--- src/rtl/microseq_ctrl.sv ---
// Table-driven micro-sequencer: expands each opcode into a run of control-state codes,
// with a zero-flag alternate sequence, a fetch/load selector and a sticky halt.
module microseq_ctrl #(
  parameter int OP_W       = 6,
  parameter int STATE_W    = 6,
  parameter int MAX_STEPS  = 4,
  parameter int FETCH_OP   = 1,
  parameter int LOAD_OP    = 0,
  parameter int HALT_OP    = 57,
  parameter int NOP_STATE  = 56,
  parameter int HALT_STATE = 57,
  localparam int LEN_W     = $clog2(MAX_STEPS + 1),
  localparam int ENTRY_W   = 1 + 2 * (LEN_W + STATE_W)
) (
  input  logic               clk,
  input  logic               rst,
  input  logic               start,
  input  logic [OP_W-1:0]    op_in,
  input  logic               z_in,
  input  logic               cfg_we,
  input  logic [OP_W-1:0]    cfg_addr,
  input  logic [ENTRY_W-1:0] cfg_data,
  output logic [STATE_W-1:0] sm_state,
  output logic [OP_W-1:0]    next_op,
  output logic               busy,
  output logic               seq_done,
  output logic               halted
);

  typedef enum logic [1:0] {
    IDLE = 2'd0,
    RUN  = 2'd1,
    HALT = 2'd2
  } seq_state_t;

  logic [ENTRY_W-1:0] seq_table [2**OP_W];

  seq_state_t         state_q;
  logic [LEN_W-1:0]   step_q;
  logic [LEN_W-1:0]   len_q;
  logic [STATE_W-1:0] base_q;
  logic [OP_W-1:0]    op_q;

  logic [ENTRY_W-1:0] entry;
  logic               use_alt;
  logic [LEN_W-1:0]   raw_len;
  logic [LEN_W-1:0]   eff_len;
  logic [STATE_W-1:0] eff_base;

  // Sequence table, writable at any time; the FSM latches what it needs at sampling.
  always_ff @(posedge clk or posedge rst) begin
    if (rst) begin
      for (int i = 0; i < 2**OP_W; i++) begin
        seq_table[i] <= '0;
      end
    end else if (cfg_we) begin
      seq_table[cfg_addr] <= cfg_data;
    end
  end

  // Entry layout, LSB first: base, len, alt_base, alt_len, cond.
  always_comb begin
    entry    = seq_table[op_in];
    use_alt  = entry[ENTRY_W-1] & z_in;
    raw_len  = use_alt ? entry[2*STATE_W+LEN_W +: LEN_W] : entry[STATE_W +: LEN_W];
    eff_base = use_alt ? entry[STATE_W+LEN_W +: STATE_W] : entry[0 +: STATE_W];
    eff_len  = (raw_len > LEN_W'(MAX_STEPS)) ? LEN_W'(MAX_STEPS) : raw_len;
  end

  always_ff @(posedge clk or posedge rst) begin
    if (rst) begin
      state_q  <= IDLE;
      step_q   <= '0;
      len_q    <= '0;
      base_q   <= '0;
      op_q     <= '0;
      sm_state <= STATE_W'(NOP_STATE);
      next_op  <= OP_W'(FETCH_OP);
      busy     <= 1'b0;
      seq_done <= 1'b0;
      halted   <= 1'b0;
    end else begin
      seq_done <= 1'b0;
      if (start) begin
        case (state_q)
          IDLE: begin
            if (op_in == OP_W'(HALT_OP)) begin
              sm_state <= STATE_W'(HALT_STATE);
              next_op  <= OP_W'(HALT_OP);
              halted   <= 1'b1;
              state_q  <= HALT;
            end else if (eff_len == '0) begin
              sm_state <= STATE_W'(NOP_STATE);
              next_op  <= OP_W'(FETCH_OP);
            end else begin
              sm_state <= eff_base;
              base_q   <= eff_base;
              len_q    <= eff_len;
              op_q     <= op_in;
              // A one-step fetch is both first and last step; the load selector wins.
              if (op_in == OP_W'(FETCH_OP)) begin
                next_op <= OP_W'(LOAD_OP);
              end else if (eff_len == LEN_W'(1)) begin
                next_op <= OP_W'(FETCH_OP);
              end
              if (eff_len == LEN_W'(1)) begin
                seq_done <= 1'b1;
              end else begin
                state_q <= RUN;
                busy    <= 1'b1;
                step_q  <= LEN_W'(1);
              end
            end
          end
          RUN: begin
            sm_state <= base_q + STATE_W'(step_q);
            if (step_q == len_q - LEN_W'(1)) begin
              seq_done <= 1'b1;
              busy     <= 1'b0;
              step_q   <= '0;
              state_q  <= IDLE;
              if (op_q != OP_W'(FETCH_OP)) begin
                next_op <= OP_W'(FETCH_OP);
              end
            end else begin
              step_q <= step_q + LEN_W'(1);
            end
          end
          HALT: begin
          end
          default: state_q <= IDLE;
        endcase
      end
    end
  end

endmodule
--- config.mk ---
export PLATFORM = ihp-sg13g2
export DESIGN_NAME = microseq_ctrl
export DESIGN_NICKNAME = d
export VERILOG_FILES = /design/src/rtl/microseq_ctrl.sv
export SDC_FILE = /design/constraint.sdc
export NUM_CORES = 2
export LEC_CHECK = 0
export ABC_CLOCK_PERIOD_IN_PS = 27200
export BUFFER_PORTS_ARGS = -buffer_cell sg13g2_buf_2
export CORE_ASPECT_RATIO = 0.7
export CORE_MARGIN = 24
export CORE_UTILIZATION = 55
export DETAILED_ROUTE_END_ITERATION = 7
export PLACE_DENSITY = 0.82
export SYNTH_ARGS = -nofsm -noshare
export SYNTH_HDL_FRONTEND = slang
export SYNTH_SLANG_ARGS = --single-unit
export TNS_END_PERCENT = 20
--- constraint.sdc ---
create_clock -name clk -period 27.2 [get_ports clk]
set_input_delay 1.36 -clock clk [delete_from_list [all_inputs] [get_ports clk]]
set_output_delay 1.36 -clock clk [all_outputs]
set_load 0.03 [all_outputs]
==> impl_metrics.toml <==
[status]
status = "finished, violations left"
violations = "max-fanout violations"

[floorplan]
taps = 0
dieArea_um2 = 235900
coreArea_um2 = 189500
fp.dieW_um = 570.3
start_util_pct = 55.42
ioPinCount = 51
rows = 96
die_h_um = 413.6

[drt]
wl_metal3_mm = 114.1
detail-route-antenna-nets = 0
vias_per_cell = 7.957
drt_iter0_drc = 1778
drt-wirelength-per-cell_um = 51.29
drc = 0
first_pass_iters = 5
drt-metal2-wl_mm = 94.61
vias = 33160
wl_mm = 213.7
wl_metal4_mm = 4.828

[synth]
ys_seq_elements = 1247
synth_top_area_share_pct = 58.17
syn_area_um2 = 105000
yosysTopAreaCell = "dfrbpq_1"
yosysUniqueCellTypes = 31
ys_dominant_reg_cell = "dfrbpq_1"
avgSynthCellArea_um2 = 28.66
syn_inst = 3665
ys_seq_area_share_pct = 58.17
netlist_top_cells_area = "dfrbpq_1, mux2_1, mux4_1"
yosysWarnings = 1

[critical_path]
critPathTopFamily = "buffers and inverters"
critical_path_buf_inv_count = 6
crit_path_frequent_cell = "buf_1"
critPathKind = "input port to register"
r2r_cells = 10
r2r_end = "op_q[3]$_DFFE_PP0P_"
critPathArrivalTime_ns = 5.15
cp_slowest_cell = "buf_1"
worstPathRequired_ns = 27.50
path_cells = "buf_2, buf_1, buf_1, buf_1, buf_1, mux4_1, a22oi_1, a21oi_1, nor4_1, mux2_1, nand3_1, nand2_1, buf_1, mux2_1"
r2r_start = "seq_table[37]$_DFFE_PP0P_"
r2r_slack_ns = 24.72
end_kind = "register"
cp_max_fo = 8
critical_path.startpoint_type = "input port"
slowest_delay_ns = 0.41

[global_routing]
grtUsageTotal_pct = 11.41
grt_max_degree = 17
grt_pass1_vias = 36940
grt_pass1_wl_mm = 310.5
antenna_found_initial = 2
overflow = 0

[placement]
place_congestion = 0.5350
io_buffers = 48
dp_cells = 3957
dp_hpwl_mm = 155.3

[timing]
rsz0062_at_grt = "false"
setup_violations = 0
fmax_mhz = 206.3
setup-tns-final_ns = 0
fin_crit_sh_pct = 17.82
finalClockSkew_ns = 0.01689
slew_headroom_pct = 59.09
drv_fanout = 1
maxSlewViolCount = 0
fin_crit_ns = 4.848
hold_violations = 0
tightest_slew_ns = 1.026

[worst_hold_path]
hold_path.class = "register to register"
whs_endpoint = "seq_table[755]$_DFFE_PP0P_"
hp-start = "seq_table[755]$_DFFE_PP0P_"
holdPathStages = 1

[cts]
cts.path.max_buffers = 4
cts.htree.levels = 5
cts_buffers = 205
cts_tree = "done"
clk_pin_slew_ns = 0.02
cts_setup_buffers = 0
cts_root_buffer = "buf_16"
clk_latency_ns = 0.43
cts_num_sinks = 1247
cts.repair.resized = 0
postCtsHoldBufs = 0

[flow_run]
max_cap_viol_count = 0

[cells_and_area]
layout_common_cells = "mux2_1, dfrbpq_1, buf_1, mux4_1, buf_16"
diodes = 0
final_common_cell = "mux2_1"
layout.nets = 4200
stdcell_count = 4167
drive_gt1_share_pct = 6.240
synthToLayoutAreaGrowth_pct = 9.843

[power_and_ir_drop]
irDropWorstVdd_mv = 0.9768
pwr_density_cell_nw_per_um2 = 43.73
p_leak_nw = 5625
-- state kept, by name, indices dropped and copies added (netlist names) --
| signal | cells |
|---|---|
| seq_table | 1216 |
| sm_state | 6 |
| len_q | 3 |
| step_q | 3 |
| state_q | 2 |
| seq_done | 1 |
| next_op | 2 |
| base_q | 6 |
| halted | 1 |
| busy | 1 |
| op_q | 6 |
-- worst register-to-register path: stages (launching register included) --
cell	delay [ns]
dfrbpq_1	0.19
mux4_1	0.24
mux4_1	0.32
nor2b_1	0.12
nor4_2	0.07
a21o_1	0.25
mux2_1	0.38
nand3_1	0.21
nand2_1	0.15
buf_1	0.23
mux2_1	0.20
-- Yosys cell counts (12+ instances only) --
cell type / instances
nor3_1: 14
buf_4: 31
mux4_1: 339
a21o_1: 12
dfrbpq_1: 1247
buf_8: 27
nor2_1: 70
nand3_1: 19
buf_1: 207
mux2_1: 1265
nor2b_1: 18
o21ai_1: 22
nand2_1: 35
a21oi_1: 32
inv_1: 15
buf_2: 149
a22oi_1: 76
nand2b_1: 28
-- worst max path at each step --
stage          startpoint               endpoint  slack [ns]  cells past startpoint
3_3_place_gp     op_in[0]    op_q[3]$_DFFE_PP0P_       22.06                     14
4_1_cts          op_in[0]    op_q[3]$_DFFE_PP0P_       22.50                     14
5_1_grt          op_in[0]    op_q[3]$_DFFE_PP0P_       22.26                     14
6_report         op_in[0]    op_q[3]$_DFFE_PP0P_       22.35                     14
3_5_place_dp     op_in[0]    op_q[0]$_DFFE_PP0P_       22.03                     14
2_1_floorplan         rst  base_q[0]$_DFFE_PP0P_        4.77                      1
-- per-layer routing --
| layer | vias to the layer above | GRT usage (%) | part of all wire [%] |
|---|---|---|---|
| Metal1 | 15910 | - | - |
| Metal2 | 16590 | 23.17 | 44 |
| Metal3 | 643 | 22.18 | 53 |
| Metal4 | 19 | 0.2747 | 2.3 |
| Metal5 | - | 0 | 0.098 |
-- cells by family (layout without fill, tap and decap cells) --
family | count (synthesis) | in the layout | share of synthesized area [%]
mux | 1604 | 1604 | 34.15
simple gates | 215 | 215 | 1.747
compound gates | 148 | 148 | 1.480
xor+xnor | 10 | 10 | 0.1382
flops | 1247 | 1247 | 58.17
other cells | 1 | 2 | 0.006911
buf+inv | 440 | 941 | 4.305
-- power by group --
group          total, W  internal, W  switching, W
clock network   0.00169      0.00112      0.000565
logic          0.000433     0.000244      0.000189
registers       0.00292      0.00282      0.000101
total           0.00504      0.00418      0.000855
-- area by class of cell --
| cell class | count | area (um^2) |
|---|---|---|
| Fill cell | 8084 | 74150 |
| Timing Repair Buffer | 716 | 5284 |
| Clock buffer | 209 | 9480 |
| Multi-Input combinational cell | 1977 | 39410 |
| Inverter | 15 | 81.65 |
| Sequential cell | 1247 | 61090 |
| Clock inverter | 1 | 5.443 |
| Tie cell | 2 | 14.52 |
-- stage by stage --
| step | setup slack, ns | hold slack (ns) | instance area [um^2] | total power [W] | utilization (%) |
|---|---|---|---|---|---|
| after global placement | 22.06 | 0.3076 | 105900 | 0.003348 | 55.87 |
| after global routing | 22.26 | 0.3196 | 115400 | 0.005138 | 60.87 |
| after detailed placement | 22.03 | 0.3073 | 105900 | 0.003359 | 55.87 |
| final | 22.35 | 0.3141 | 115400 | 0.005045 | 60.87 |
| after CTS | 22.50 | 0.3162 | 115400 | 0.005023 | 60.87 |
| after floorplan | 4.769 | 0.2912 | 105000 | 0.003434 | - |
(Power assumes the default switching activity.)
